--- src/rtl/exe_stage_pkg.sv ---
// Shared CPU package: datapath width, ALU function codes and the opcode
// constants used by decode and execute.
package exe_stage_pkg;

  localparam int DATA_W = 32;

  typedef enum logic [2:0] {
    ALU_ADD = 3'b000,
    ALU_SUB = 3'b001,
    ALU_AND = 3'b010,
    ALU_OR  = 3'b011,
    ALU_XOR = 3'b100,
    ALU_SLT = 3'b101,
    ALU_LD  = 3'b110,  // load address: add
    ALU_ST  = 3'b111   // store address: add
  } alu_func_e;

  localparam logic [5:0] OP_BEQ = 6'b000110;
  // Decode-side opcodes; execute only looks at OP_BEQ.
  localparam logic [5:0] OP_J   = 6'b000010;
  localparam logic [5:0] OP_LW  = 6'b100000;
  localparam logic [5:0] OP_BNE = 6'b000100;

endpackage

--- src/rtl/exe_stage_alu.sv ---
// Combinational ALU.
//   a, b   : operands (W bits)
//   func   : ALU function code
//   result : W-bit result, arithmetic modulo 2^W, overflow ignored
//   zero   : result == 0
module alu
  import exe_stage_pkg::*;
#(
  parameter int W = DATA_W
) (
  input  logic [W-1:0] a,
  input  logic [W-1:0] b,
  input  alu_func_e    func,
  output logic [W-1:0] result,
  output logic         zero
);

  always_comb begin
    result = '0;
    case (func)
      ALU_SUB: result = a - b;
      ALU_AND: result = a & b;
      ALU_OR:  result = a | b;
      ALU_XOR: result = a ^ b;
      ALU_SLT: result = {{(W-1){1'b0}}, ($signed(a) < $signed(b))};
      default: result = a + b;  // ADD, LD, ST
    endcase
  end

  assign zero = (result == '0);

endmodule

--- src/rtl/exe_stage.sv ---
// Execute stage with EXE/MEM output register.
//   Upstream : in_valid / in_ready, ir/pc/extend/reg1/reg2_exe,
//              alu_func_exe, alu_in2_select
//   Control  : flush kills the held entry and anything accepted this cycle
//   Downstream: out_valid / out_ready, *_mem registered fields
// All *_mem outputs come straight from flops; the only combinational
// input-to-output path is out_ready -> in_ready.
module exe_stage
  import exe_stage_pkg::*;
#(
  parameter int         DATA_W = exe_stage_pkg::DATA_W,
  parameter logic [5:0] OP_BEQ = exe_stage_pkg::OP_BEQ
) (
  input  logic              clk,
  input  logic              rst,
  input  logic              in_valid,
  output logic              in_ready,
  input  logic [DATA_W-1:0] ir_exe,
  input  logic [DATA_W-1:0] pc_exe,
  input  logic [DATA_W-1:0] extend_exe,
  input  logic [DATA_W-1:0] reg1_exe,
  input  logic [DATA_W-1:0] reg2_exe,
  input  logic [2:0]        alu_func_exe,
  input  logic              alu_in2_select,
  input  logic              flush,
  output logic              out_valid,
  input  logic              out_ready,
  output logic [DATA_W-1:0] ir_mem,
  output logic [DATA_W-1:0] pc_mem,
  output logic [DATA_W-1:0] alu_result_mem,
  output logic [DATA_W-1:0] store_data_mem,
  output logic              zero_mem,
  output logic              branch_taken_mem,
  output logic [DATA_W-1:0] branch_target_mem
);

  // Operand mux and ALU
  logic [DATA_W-1:0] alu_b;
  logic [DATA_W-1:0] alu_res;
  logic              alu_zero;

  assign alu_b = alu_in2_select ? extend_exe : reg2_exe;

  alu #(.W(DATA_W)) u_alu (
    .a      (reg1_exe),
    .b      (alu_b),
    .func   (alu_func_e'(alu_func_exe)),
    .result (alu_res),
    .zero   (alu_zero)
  );

  // Branch unit: compare always uses the register operands.
  logic              br_taken;
  logic [DATA_W-1:0] br_target;

  assign br_taken  = (ir_exe[31:26] == OP_BEQ) && (reg1_exe == reg2_exe);
  assign br_target = pc_exe + DATA_W'(4) + (extend_exe << 2);

  // EXE/MEM register
  logic              out_valid_q,     out_valid_d;
  logic [DATA_W-1:0] ir_q,            ir_d;
  logic [DATA_W-1:0] pc_q,            pc_d;
  logic [DATA_W-1:0] alu_result_q,    alu_result_d;
  logic [DATA_W-1:0] store_data_q,    store_data_d;
  logic              zero_q,          zero_d;
  logic              branch_taken_q,  branch_taken_d;
  logic [DATA_W-1:0] branch_target_q, branch_target_d;

  logic accept;

  assign in_ready = !out_valid_q || out_ready;
  assign accept   = in_valid && in_ready;

  always_comb begin
    out_valid_d     = out_valid_q;
    ir_d            = ir_q;
    pc_d            = pc_q;
    alu_result_d    = alu_result_q;
    store_data_d    = store_data_q;
    zero_d          = zero_q;
    branch_taken_d  = branch_taken_q;
    branch_target_d = branch_target_q;

    if (accept) begin
      out_valid_d     = 1'b1;
      ir_d            = ir_exe;
      pc_d            = pc_exe;
      alu_result_d    = alu_res;
      store_data_d    = reg2_exe;
      zero_d          = alu_zero;
      branch_taken_d  = br_taken;
      branch_target_d = br_target;
    end else if (out_valid_q && out_ready) begin
      out_valid_d = 1'b0;  // consumed, data fields hold
    end

    // Flush wins over stall and accept; a flushed branch must never redirect.
    if (flush) begin
      out_valid_d    = 1'b0;
      branch_taken_d = 1'b0;
    end
  end

  always_ff @(posedge clk or posedge rst) begin
    if (rst) begin
      out_valid_q     <= 1'b0;
      ir_q            <= '0;
      pc_q            <= '0;
      alu_result_q    <= '0;
      store_data_q    <= '0;
      zero_q          <= 1'b0;
      branch_taken_q  <= 1'b0;
      branch_target_q <= '0;
    end else begin
      out_valid_q     <= out_valid_d;
      ir_q            <= ir_d;
      pc_q            <= pc_d;
      alu_result_q    <= alu_result_d;
      store_data_q    <= store_data_d;
      zero_q          <= zero_d;
      branch_taken_q  <= branch_taken_d;
      branch_target_q <= branch_target_d;
    end
  end

  assign out_valid         = out_valid_q;
  assign ir_mem            = ir_q;
  assign pc_mem            = pc_q;
  assign alu_result_mem    = alu_result_q;
  assign store_data_mem    = store_data_q;
  assign zero_mem          = zero_q;
  assign branch_taken_mem  = branch_taken_q;
  assign branch_target_mem = branch_target_q;

endmodule

--- config.mk ---
export PLATFORM = asap7
export DESIGN_NAME = exe_stage
export DESIGN_NICKNAME = d
export VERILOG_FILES = /design/src/rtl/exe_stage_pkg.sv /design/src/rtl/exe_stage_alu.sv /design/src/rtl/exe_stage.sv
export SDC_FILE = /design/constraint.sdc
export NUM_CORES = 1
export LEC_CHECK = 0
export BUFFER_PORTS_ARGS = -buffer_cell BUFx2_ASAP7_75t_R
export CAP_MARGIN = 25
export CORE_AREA = 1.5 1.5 24.4 24.6
export CORNER = TC
export CTS_BUF_LIST = BUFx16f_ASAP7_75t_R
export CTS_CLUSTER_DIAMETER = 10
export CTS_CLUSTER_SIZE = 25
export DETAILED_ROUTE_END_ITERATION = 6
export DIE_AREA = 0 0 25.9 26.1
export HOLD_SLACK_MARGIN = 2.0
export PLACE_DENSITY = 0.68
export SYNTH_ARGS = -nofsm -noshare
export SYNTH_HDL_FRONTEND = slang
export SYNTH_SLANG_ARGS = --single-unit
export TNS_END_PERCENT = 10
--- constraint.sdc ---
# times in ps, capacitances in fF
create_clock -name clk -period 830 [get_ports clk]
set_input_delay 83 -clock clk [delete_from_list [all_inputs] [get_ports clk]]
set_output_delay 83 -clock clk [all_outputs]
set_load 0.5 [all_outputs]
# After elaboration in Yosys (flattened, before gate mapping)
# Cells that the tools add are included.
# word_totals
regBits	163
inputBits	169
output_inout_bits	164
wordCells	38
# classes
n_addsub	4
n_lt_le_gt_ge	1
eq_ne	7
mux	7
bitwise_logic	3
reduce_logical	8
# ops
operator	n
case mux 32 bit (5 select lines)	1
adder 32 bit	2
adder 32 x 3 -> 32 bit (second input constant)	1
bitwise AND 32 bit	1
equality test 32 bit	1
zero test 32 bit	1
less-than comparator 32 bit	1
two-way mux 32 bit	1
bitwise OR 32 bit	1
subtractor 32 bit	1
bitwise XOR 32 bit	1
equality test 3 x 2 -> 1 bit (second input constant)	2
equality test 3 bit (second input constant)	2
equality test 6 x 3 -> 1 bit (second input constant)	1
two-way mux 1 bit	5
equality test 3 x 1 -> 1 bit (second input constant)	1
logical AND 1 bit	3
nonzero test 3 bit	1
nonzero test 2 bit	1
zero test 1 bit	1
logical OR 1 bit	1

# Longest topological paths before layout
# Gate-level depths: netlist of the first run.
# logic_depth
ltp_word	5
ltp_mapped	24
mapped_depth_nobuf	22

# By module
# Synthesis of the first run repeated with hierarchy kept, for this count alone.
# hier_totals
hier_cells	2034
hier_area_um2	248.983
# modules_own_cells
mod	instances	cells_each	area_per_inst_um2	seq_area_each_um2
exe_stage	1	1113	149.810	61.032
alu	1	921	99.173	0.000

# Least setup slack after synthesis of the first run
# Ideal clock, no wire load.
# synth_timing
path_kind	input port to flip-flop
startpoint	input alu_in2_select
endpoint	register zero_q (netlist: zero_mem)
setup_ps	19.0
arrival_time_ps	705.2
required_ps	811.0
slack_ps	105.8
stages	24
n_path_buf	2
path_cell_list	BUFx6f > BUFx12f > NAND2x2 > OA21x2 > XNOR2x2 > OR4x1 > OR3x1 > OAI21x1 > AO21x1 > AO221x1 > AO21x1 > OAI21x1 > MAJx2 > FAx1 > AND3x1 > AO21x1 > AO221x1 > AND2x2 > NAND3x1 > AOI211x1 > AND4x1 > AND4x1 > AND5x1 > AO31x2
# synth_between
elab_chain_len	4
elab_cells_between_ends	9
classes_between	add/sub (2); order compare (1); mux (2); bitwise (3); reduce/logical (1)
# synth_rtl
element	line_no	text
start, declared	exe_stage.sv:24	input logic alu_in2_select,
two-way mux 32 bit (*)	exe_stage.sv:42	assign alu_b = alu_in2_select ? extend_exe : reg2_exe;
adder 32 bit, or another cell as far along	exe_stage_alu.sv:26	default: result = a + b;
case mux 32 bit (5 select lines) (*)	exe_stage_alu.sv:20	case (func)
zero test 32 bit (*)	exe_stage_alu.sv:30	assign zero = (result == '0);
end signal, assigned	exe_stage.sv:120	zero_q <= zero_d;
end, declared	exe_stage.sv:65	logic zero_q, zero_d;
# Every way passes the cells marked *; elsewhere a longest branch is shown, timed or not.
# A chain may end at the register's enable or synchronous reset.

# Worst setup path after layout of the first run
# Ends and elaborated chain as after synthesis.

==> results.toml, run 1 <==
[synthesis]
synth_area_per_cell_um2 = 0.126
ys_types = 47
synth-main-ff-cell = "DFFASRHQNx1"
ys_seq_elements = 161
synth_warnings = 1
synth_async_sr_flop_share_pct = 100
netlist_area_um2 = 233
synthCells = 1844
yosysSeqAreaShare_pct = 26.2

[status]
outcome = "finished, final reports clean"

[run]
cap_violations = 0

[finish]
seq_area_um2 = 61.0
fill_cells = 2829
multiInputGateArea_um2 = 154
area_growth_pct = 16.6
final_nets = 2461
num_antenna_cells = 0
stdcell_area_um2 = 272
drive_gt1_share_pct = 50.8

[timing]
final-max-slew-violation-count = 0
tightest_slew_ps = 240
max_freq_ghz = 1.28
rsz0062_at_grt = "false"
fin_crit_sh_pct = 93.8
setup_viol = 0
max_slew_margin_pct = 25.2
setup-tns-final_ps = 0
min_period_ps = 779
fin_worst_skew_ps = 4.49
final_hold_viol_count = 0

[clock_network]
cts_buffers = 17
cts_tree = "built"
path_clk_slew_ps = 12
ctsResizeCount = 0
cts_setup_buffers = 0
ctsHoldBuffers = 0
htreeDepth = 4
clock_latency_ps = 62
cts.sinks = 161
root_buffer = "BUFx16f"
clockBufferDepth = 2

[drt]
detail_route.wl_per_cell_um = 2.85
drc = 0
route.m4.wl_um = 1040
vias_per_cell = 7.84
drtIter0Drc = 443
antenna_left = 0
dr_total_vias = 19400
m3WireLength_um = 3250
first_pass_iters = 4
wirelength_um = 7030
m2_length_um = 2440

[pwr]
ir_worst_vdd_mv = 1.39
powerDensity_mw_per_mm2 = 3560
power.leakage_nw = 194

[placement]
portBuffers = 332
dpl-instance-area_um2 = 265
place_hpwl_um = 5730
routabilityCongestion = 0.629

[global_routing]
track_usage_pct = 12.2
grtUsagem4_pct = 5.89
grt_first_pass_wirelength_um = 10100
gr-usage-m3_pct = 23.8
grt_pass1_vias = 17100
grt.busiest_layer = "M2"
use_m2_pct = 26.6
grt_max_degree = 143
grt-ovfl-total = 0

[min_path]
hp-class = "in -> async"

[critical_path]
worst_setup_path_end_kind = "flop"
rrSetupSlack_ps = 356
critPathMaxFanout = 27
arrival_ps = 819
critPathRequiredTime_ps = 870
critical_path_class = "in -> reg"
cp-start-kind = "input port"

[die]
boundaryPins = 333
start_util_pct = 44.5
fp.dieW_um = 25.9
die_h_um = 26.1
placementRows = 85
core_um2 = 524
die_area_um2 = 676
## cells in the final DEF, fill, tap and decap left out, types with 71 or more instances in the layout
cell / count
BUFx2: 332
AND2x2: 190
AO21x1: 138
INVx1: 242
DFFASRHQNx1: 161
MAJx2: 100
XNOR2x2: 100
OA21x2: 154
TIEHIx1: 161
OR2x2: 84
NAND2x1: 71
## state kept, by name, summed over array words and instances (netlist names)
name and flops:
pc_mem 32, ir_mem 32, out_valid 1, store_data_mem 32, zero_mem 1, alu_result_mem 32, branch_target_mem 30, branch_taken_mem 1
## per-layer routing
| layer | up-vias | share of wire (%) |
|---|---|---|
| M1 | 7020 | - |
| M2 | 10600 | 35 |
| M3 | 1487 | 46 |
| M4 | 212 | 15 |
| M5 | 2 | 4.3 |
| M6 | 0 | 0 |
| M7 | - | 0 |
## report_power, final
part / internal [mW] / total (mW) / switching [mW]
Combinational: 0.225 / 0.451 / 0.226
Sequential: 0.246 / 0.258 / 0.0118
Clock: 0.149 / 0.261 / 0.112
## logic make-up after synthesis
family	count (synthesis)	synth area share (%)
compound gates	567	29.1
simple gates	506	19.6
buf+inv	341	7.85
xor+xnor	162	11.2
flops	161	26.2
fa+ha+maj	106	6.15
other cells	1	0.0188
## path summary, 6_finish.rpt
path,start,end,depth (start not counted)
worst min register to register,alu_result_mem[23]$_DFFE_PP0P_,alu_result_mem[23]$_DFFE_PP0P_,1
worst min-delay path,rst,ir_mem[14]$_DFFE_PP0P_,2
max in group asynchronous,rst,branch_target_mem[30]$_DFFE_PP0P_,3
min in group clk,flush,out_valid$_DFFE_PP0P_,2
worst max-delay path,alu_in2_select,zero_mem$_DFFE_PP0P_,25
worst max register to register,out_valid$_DFFE_PP0P_,alu_result_mem[12]$_DFFE_PP0P_,5
## cells in the mapped netlist, types with 2 or more instances
| library cell | n | share of area [%] |
|---|---|---|
| AND2x2 | 190 | 7.1 |
| AND3x1 | 41 | 1.5 |
| AND4x1 | 26 | 1.1 |
| AND5x1 | 5 | 0.25 |
| AO211x2 | 10 | 1.0 |
| AO21x1 | 138 | 5.2 |
| AO21x2 | 3 | 0.13 |
| AO221x1 | 35 | 2.2 |
| AO22x1 | 10 | 0.56 |
| AO31x2 | 16 | 1.6 |
| AO32x1 | 23 | 1.2 |
| AOI211x1 | 16 | 1.2 |
| AOI21x1 | 46 | 2.3 |
| AOI221x1 | 11 | 0.96 |
| AOI22x1 | 13 | 0.81 |
| BUFx2 | 83 | 2.6 |
| BUFx3 | 10 | 0.38 |
| BUFx6f | 3 | 0.19 |
| DFFASRHQNx1 | 161 | 26 |
| FAx1 | 6 | 0.53 |
| INVx1 | 243 | 4.6 |
| MAJx2 | 100 | 5.6 |
| NAND2x1 | 71 | 2.7 |
| NAND2x2 | 2 | 0.13 |
| NOR2x1 | 45 | 1.7 |
| NOR3x1 | 5 | 0.34 |
| OA211x2 | 37 | 1.9 |
| OA21x2 | 154 | 6.7 |
| OA221x2 | 4 | 0.40 |
| OA22x2 | 7 | 0.44 |
| OA31x2 | 6 | 0.56 |
| OAI21x1 | 29 | 1.5 |
| OAI22x1 | 6 | 0.38 |
| OR2x2 | 84 | 3.2 |
| OR3x1 | 20 | 0.75 |
| OR4x1 | 14 | 0.61 |
| OR5x1 | 2 | 0.10 |
| XNOR2x1 | 3 | 0.23 |
| XNOR2x2 | 100 | 6.9 |
| XOR2x2 | 59 | 4.1 |
## per-stage QoR
step	utilization (%)	instances	setup slack (ps)	power, mW	hold WS [ps]
after floorplan	-	2004	106	0.603	55.1
after global placement	50.5	2437	18.1	0.708	57.5
after detailed placement	50.5	2437	11.5	0.711	58.5
after CTS	51.9	2469	74.6	0.974	34.8
after global routing	51.9	2469	41.2	1.00	35.7
final	51.9	2469	51.2	0.969	37.8
## layout make-up
| type | count | share of cell area (%) |
|---|---|---|
| flip-flops and latches | 161 | 22.4 |
| well taps | 170 | 1.82 |
| repair buffers | 360 | 9.95 |
| multi-input cells | 1341 | 56.6 |
| clock inverters | 15 | 0.707 |
| clock buffers | 17 | 2.00 |
| inverters | 244 | 3.94 |
| tie cells | 161 | 2.59 |
## worst max-delay path, stage by stage
cell	delay [ps]
BUFx2	28
BUFx3	31
BUFx6f	29
AND2x2	28
AO21x2	26
XNOR2x2	53
NOR2x1	21
AND2x2	25
AO221x1	25
AO21x1	26
AO221x1	39
AO21x1	26
OAI21x1	13
MAJx2	33
FAx1	44
AND3x1	38
AO21x1	17
AO221x1	32
AND2x2	23
NAND3x1	11
AOI211x1	17
AND4x1	36
AND4x1	34
AND5x1	43
AO31x2	23
Power figures use the tool's default switching activity.
==> inputs of run 2 (changes only) <==
==> constraint.sdc (replaced) <==
# times in ps, capacitances in fF
create_clock -name clk -period 830 [get_ports clk]
set_input_delay 166 -clock clk [delete_from_list [all_inputs] [get_ports clk]]
set_output_delay 166 -clock clk [all_outputs]
set_load 0.5 [all_outputs]
==> run 2 against run 1 <==
  * The run now ends with max-slew violations unresolved
  * Sequential power hardly changed
  * First-iteration DRC count is 1.1% higher
  * Die area stayed put
  * Final cell count is 3.5% higher
==> results.toml, run 2 (same netlist as run 1, synthesis figures left out) <==
[die]
start_util_pct = 44.5
die_area_um2 = 676
boundaryPins = 333
die_h_um = 26.1
placementRows = 85
core_um2 = 524
fp.dieW_um = 25.9

[run]
cap_violations = 0

[timing]
setup_viol = 0
rsz0062_at_grt = "false"
min_period_ps = 817
worst_hold_slack_ps = 57.9
max_freq_ghz = 1.22
fin_worst_skew_ps = 4.62
fin_crit_sh_pct = 98.4
max_slew_margin_pct = -1.74
final_hold_viol_count = 0
tightest_slew_ps = 326
finalWorstSetupSlack_ps = 13.0
final-max-slew-violation-count = 12

[pwr]
clkPwrFrac_pct = 26.3
power.share.switching_pct = 35.8
power.leakage_nw = 203
p_switching_mw = 0.353
powerDensity_mw_per_mm2 = 3530
power.internal_mw = 0.634
comb_power_share_pct = 47.6
ir_worst_vdd_mv = 1.41
power_frac_seq_pct = 26.1

[critical_path]
cpMaxStageDelayCell = "BUFx3"
cp-start-kind = "input port"
arrival_ps = 857
critPathMaxFanout = 15
crit_chain = "BUFx2 > BUFx3 > OA21x2 > XNOR2x2 > OR4x1 > OR3x1 > OAI21x1 > AO21x1 > AO221x1 > AO21x1 > OAI21x1 > MAJx2 > FAx1 > AND3x1 > AO21x1 > AO221x1 > AND2x2 > NAND3x1 > AOI211x1 > AND4x1 > AND4x1 > AND5x1 > AO31x2"
critPathRequiredTime_ps = 870
cp_common_cell = "AO21x1"
crit_path_max_incr_delay_ps = 44
worst_setup_path_end_kind = "flop"
reg2reg_depth = 5
critical_path_class = "in -> reg"

[drt]
drc = 0
antenna_left = 0
detail_route.wl_per_cell_um = 2.79
first_pass_iters = 4
drtIter0Drc = 448
wirelength_um = 7120
vias_per_cell = 7.79
dr_total_vias = 19900

[clock_network]
cts_setup_buffers = 0
ctsHoldBuffers = 0
htreeDepth = 4
clockBufferDepth = 2
cts_buffers = 17
ctsResizeCount = 0
clock_latency_ps = 62
cts.sinks = 161
root_buffer = "BUFx16f"
cts_tree = "built"
path_clk_slew_ps = 12

[global_routing]
grt_max_degree = 128
track_usage_pct = 12.3
grt_first_pass_wirelength_um = 10200
grt-ovfl-total = 0
grt_pass1_vias = 17600

[finish]
final_nets = 2549
mostFrequentLayoutCells = "332 x BUFx2, 242 x INVx1, 190 x AND2x2"
final_common_cell = "BUFx2"
final_core_util_pct = 53.3
multiInputGateArea_um2 = 154
drive_gt1_share_pct = 52.6
fill_cells = 2818
area_growth_pct = 19.8
seq_area_um2 = 61.0
num_antenna_cells = 0
final_cells = 2556

[min_path]
hp-class = "reg -> reg"
whs_path_depth = 1

[status]
outcome = "complete, but fails checks"
violations = "max-slew violations"

[placement]
dpl.cell_count = 2525
routabilityCongestion = 0.635
portBuffers = 332
place_hpwl_um = 5800
preCtsSetupSlack_ps = -32.0
==> run 2: per-stage QoR <==
step,cell area (um2),power [mW],setup TNS (ps)
after global placement,272,0.725,-23.0
after floorplan,240,0.603,0
after detailed placement,272,0.728,-32.0
final,279,0.987,0
after global routing,279,1.02,0
after CTS,279,0.990,0
==> run 2: area by class of cell <==
cell class,count,area share [%]
inverter,244,3.84
sequential,161,21.8
clock inverter,14,0.543
multi-input combinational,1341,55.1
tie,161,2.52
timing repair buffer,448,12.4
tap,170,1.77
clock buffer,17,1.95
==> run 2: final timing paths <==
| path | from | endpoint | slack (ps) |
|---|---|---|---|
| setup reg to reg | out_valid$_DFFE_PP0P_ | alu_result_mem[12]$_DFFE_PP0P_ | 412 |
| hold reg to reg | alu_result_mem[23]$_DFFE_PP0P_ | alu_result_mem[23]$_DFFE_PP0P_ | 58 |
| setup / recovery | alu_in2_select | zero_mem$_DFFE_PP0P_ | 13 |
| min in group asynchronous | rst | ir_mem[14]$_DFFE_PP0P_ | 121 |
| hold / removal | alu_result_mem[23]$_DFFE_PP0P_ | alu_result_mem[23]$_DFFE_PP0P_ | 58 |
| max in group asynchronous | rst | branch_target_mem[28]$_DFFE_PP0P_ | 519 |
==> run 2: layer usage <==
metal	GRT usage [%]	vias up	wire length, um
M7	0	-	0
M6	0	0	4
M5	2.88	6	241
M4	5.95	205	1030
M3	24.7	1406	3350
M2	26.6	11100	2490
M1	-	7196	-
==> run 2: power groups by stage <==
stage	sequential, mW	clock, mW	combinational (mW)
after floorplan	0.262	0	0.342
after global placement	0.261	0	0.464
after detailed placement	0.261	0	0.467
after CTS	0.258	0.263	0.469
after global routing	0.259	0.272	0.490
final	0.258	0.260	0.470
==> run 2: worst max-delay path: cells and delay by family <==
family / cells / cell delay (ps)
and+or+nand+nor: 8 / 256
buffers and inverters: 2 / 80
xor gates and xnor gates: 1 / 37
AOI/OAI and AO/OA: 10 / 238
adders and majority gates: 2 / 71
==> inputs of run 3 (changes only) <==
Settings changed: BUFFER_PORTS_ARGS -buffer_cell BUFx2_ASAP7_75t_R to -buffer_cell BUFx3_ASAP7_75t_R.
==> run 3 against run 2 <==
  * The run still ends with max-slew violations unresolved
  * Largest cell class unchanged
  * Combinational power rose by 4%
  * Critical path type unchanged
  * Power rose by 2.5%
  * Sequential power is essentially flat
  * Clock skew is 0.42 ps higher
  * Clock power up 3%
  * Largest power group unchanged
==> results.toml, run 3 (same netlist as run 1, synthesis figures left out) <==
[drt]
detail_route.wl_per_cell_um = 2.80
drtIter0Drc = 404
m3WireLength_um = 3340
wirelength_um = 7090
drc = 0
m2_length_um = 2450
vias_per_cell = 7.74
first_pass_iters = 4
antenna_left = 0
route.m4.wl_um = 1050
dr_total_vias = 19600

[finish]
area_growth_pct = 21.6
final_cells = 2536
fill_cells = 2821
final_common_cell = "BUFx3"
final_core_util_pct = 54.1
mostFrequentLayoutCells = "419 x BUFx3, 243 x INVx1, 190 x AND2x2"
stdcell_area_um2 = 284
drive_gt1_share_pct = 52.2
final_nets = 2528
num_antenna_cells = 0

[pwr]
power.total_mw = 1.01
powerDensity_mw_per_mm2 = 3570
power.leakage_nw = 213
ir_worst_vdd_mv = 1.37

[die]
start_util_pct = 44.5
die_h_um = 26.1
die_area_um2 = 676
boundaryPins = 333
fp.dieW_um = 25.9
placementRows = 85
core_um2 = 524

[placement]
routabilityCongestion = 0.624
dpl.cell_count = 2504
portBuffers = 332
place_hpwl_um = 5770
dpl-instance-area_um2 = 276
preCtsSetupSlack_ps = -20.1

[global_routing]
grt-ovfl-total = 0
grt_first_pass_wirelength_um = 10300
track_usage_pct = 12.3
grt_max_degree = 128
grt_pass1_vias = 17500

[timing]
max_slew_margin_pct = -2.36
final_hold_viol_count = 0
fin_worst_skew_ps = 5.05
min_period_ps = 804
fin_crit_sh_pct = 96.9
tightest_slew_ps = 328
final-max-slew-violation-count = 20
rsz0062_at_grt = "false"
setup_viol = 0
max_freq_ghz = 1.24
finalWorstSetupSlack_ps = 25.6

[status]
violations = "max-slew violations"
outcome = "complete, but fails checks"

[critical_path]
worst_setup_path_end_kind = "flop"
critPathRequiredTime_ps = 871
arrival_ps = 845
cp-start-kind = "input port"
critPathMaxFanout = 27
critical_path_class = "in -> reg"

[clock_network]
ctsResizeCount = 0
ctsHoldBuffers = 0
clock_latency_ps = 62
cts_tree = "built"
path_clk_slew_ps = 12
cts_setup_buffers = 0
root_buffer = "BUFx16f"
cts.sinks = 161
htreeDepth = 4
clockBufferDepth = 2
cts_buffers = 17

[min_path]
hp-class = "reg -> reg"

[run]
cap_violations = 0
-- run 3: report_power, final --
group          switching (mW)  leakage, nW  internal, mW
registers              0.0117         29.6         0.246
clock network           0.117         10.6         0.151
logic                   0.231          173         0.256
-- run 3: worst max-delay path: stages --
cell and delay (ps):
BUFx3 29, BUFx6f 36, OA21x2 31, XNOR2x2 37
OR4x1 35, OR3x1 35, OAI21x1 20, AO21x1 27
AO221x1 31, AO21x1 25, OAI21x1 13, MAJx2 32
FAx1 47, AND3x1 38, AO21x1 17, AO221x1 30
AND2x2 22, NAND3x1 11, AOI211x1 17, AND4x1 35
AND4x1 35, AND5x1 43, AO31x2 22
-- run 3: path summary, 6_finish.rpt --
kind	cells past startpoint	start	slack [ps]	endpoint
setup / recovery	23	alu_in2_select	26	zero_mem$_DFFE_PP0P_
hold / removal	1	alu_result_mem[23]$_DFFE_PP0P_	58	alu_result_mem[23]$_DFFE_PP0P_
setup reg to reg	5	out_valid$_DFFE_PP0P_	344	alu_result_mem[12]$_DFFE_PP0P_
hold reg to reg	1	alu_result_mem[23]$_DFFE_PP0P_	58	alu_result_mem[23]$_DFFE_PP0P_
max in group asynchronous	3	rst	524	alu_result_mem[5]$_DFFE_PP0P_
min in group asynchronous	2	rst	120	ir_mem[8]$_DFFE_PP0P_
-- run 3: layout make-up --
type | count | area (um2) | share of cell area (%)
Clock inverter | 15 | 2.52 | 0.890
Multi-Input combinational cell | 1341 | 154 | 54.3
Timing Repair Buffer | 427 | 37.9 | 13.4
Tie cell | 161 | 7.04 | 2.48
Tap cell | 170 | 4.96 | 1.75
Inverter | 244 | 10.7 | 3.78
Sequential cell | 161 | 61.0 | 21.5
Clock buffer | 17 | 5.45 | 1.92
-- run 3: layer usage --
layer / track usage [%] / part of all wire, % / vias to the layer above
M1: - / - / 7154
M2: 26.8 / 34 / 10800
M3: 24.5 / 47 / 1452
M4: 5.80 / 15 / 209
M5: 3.12 / 3.7 / 0
M6: 0 / 0 / 0
M7: 0 / 0 / -
-- run 3: through the flow --
step                TNS (ps)  hold WS [ps]
floorplan                  0          55.1
global placement       -16.9          57.3
detailed placement     -20.1          57.7
CTS                        0          58.2
global route               0          59.3
finish                     0          57.8
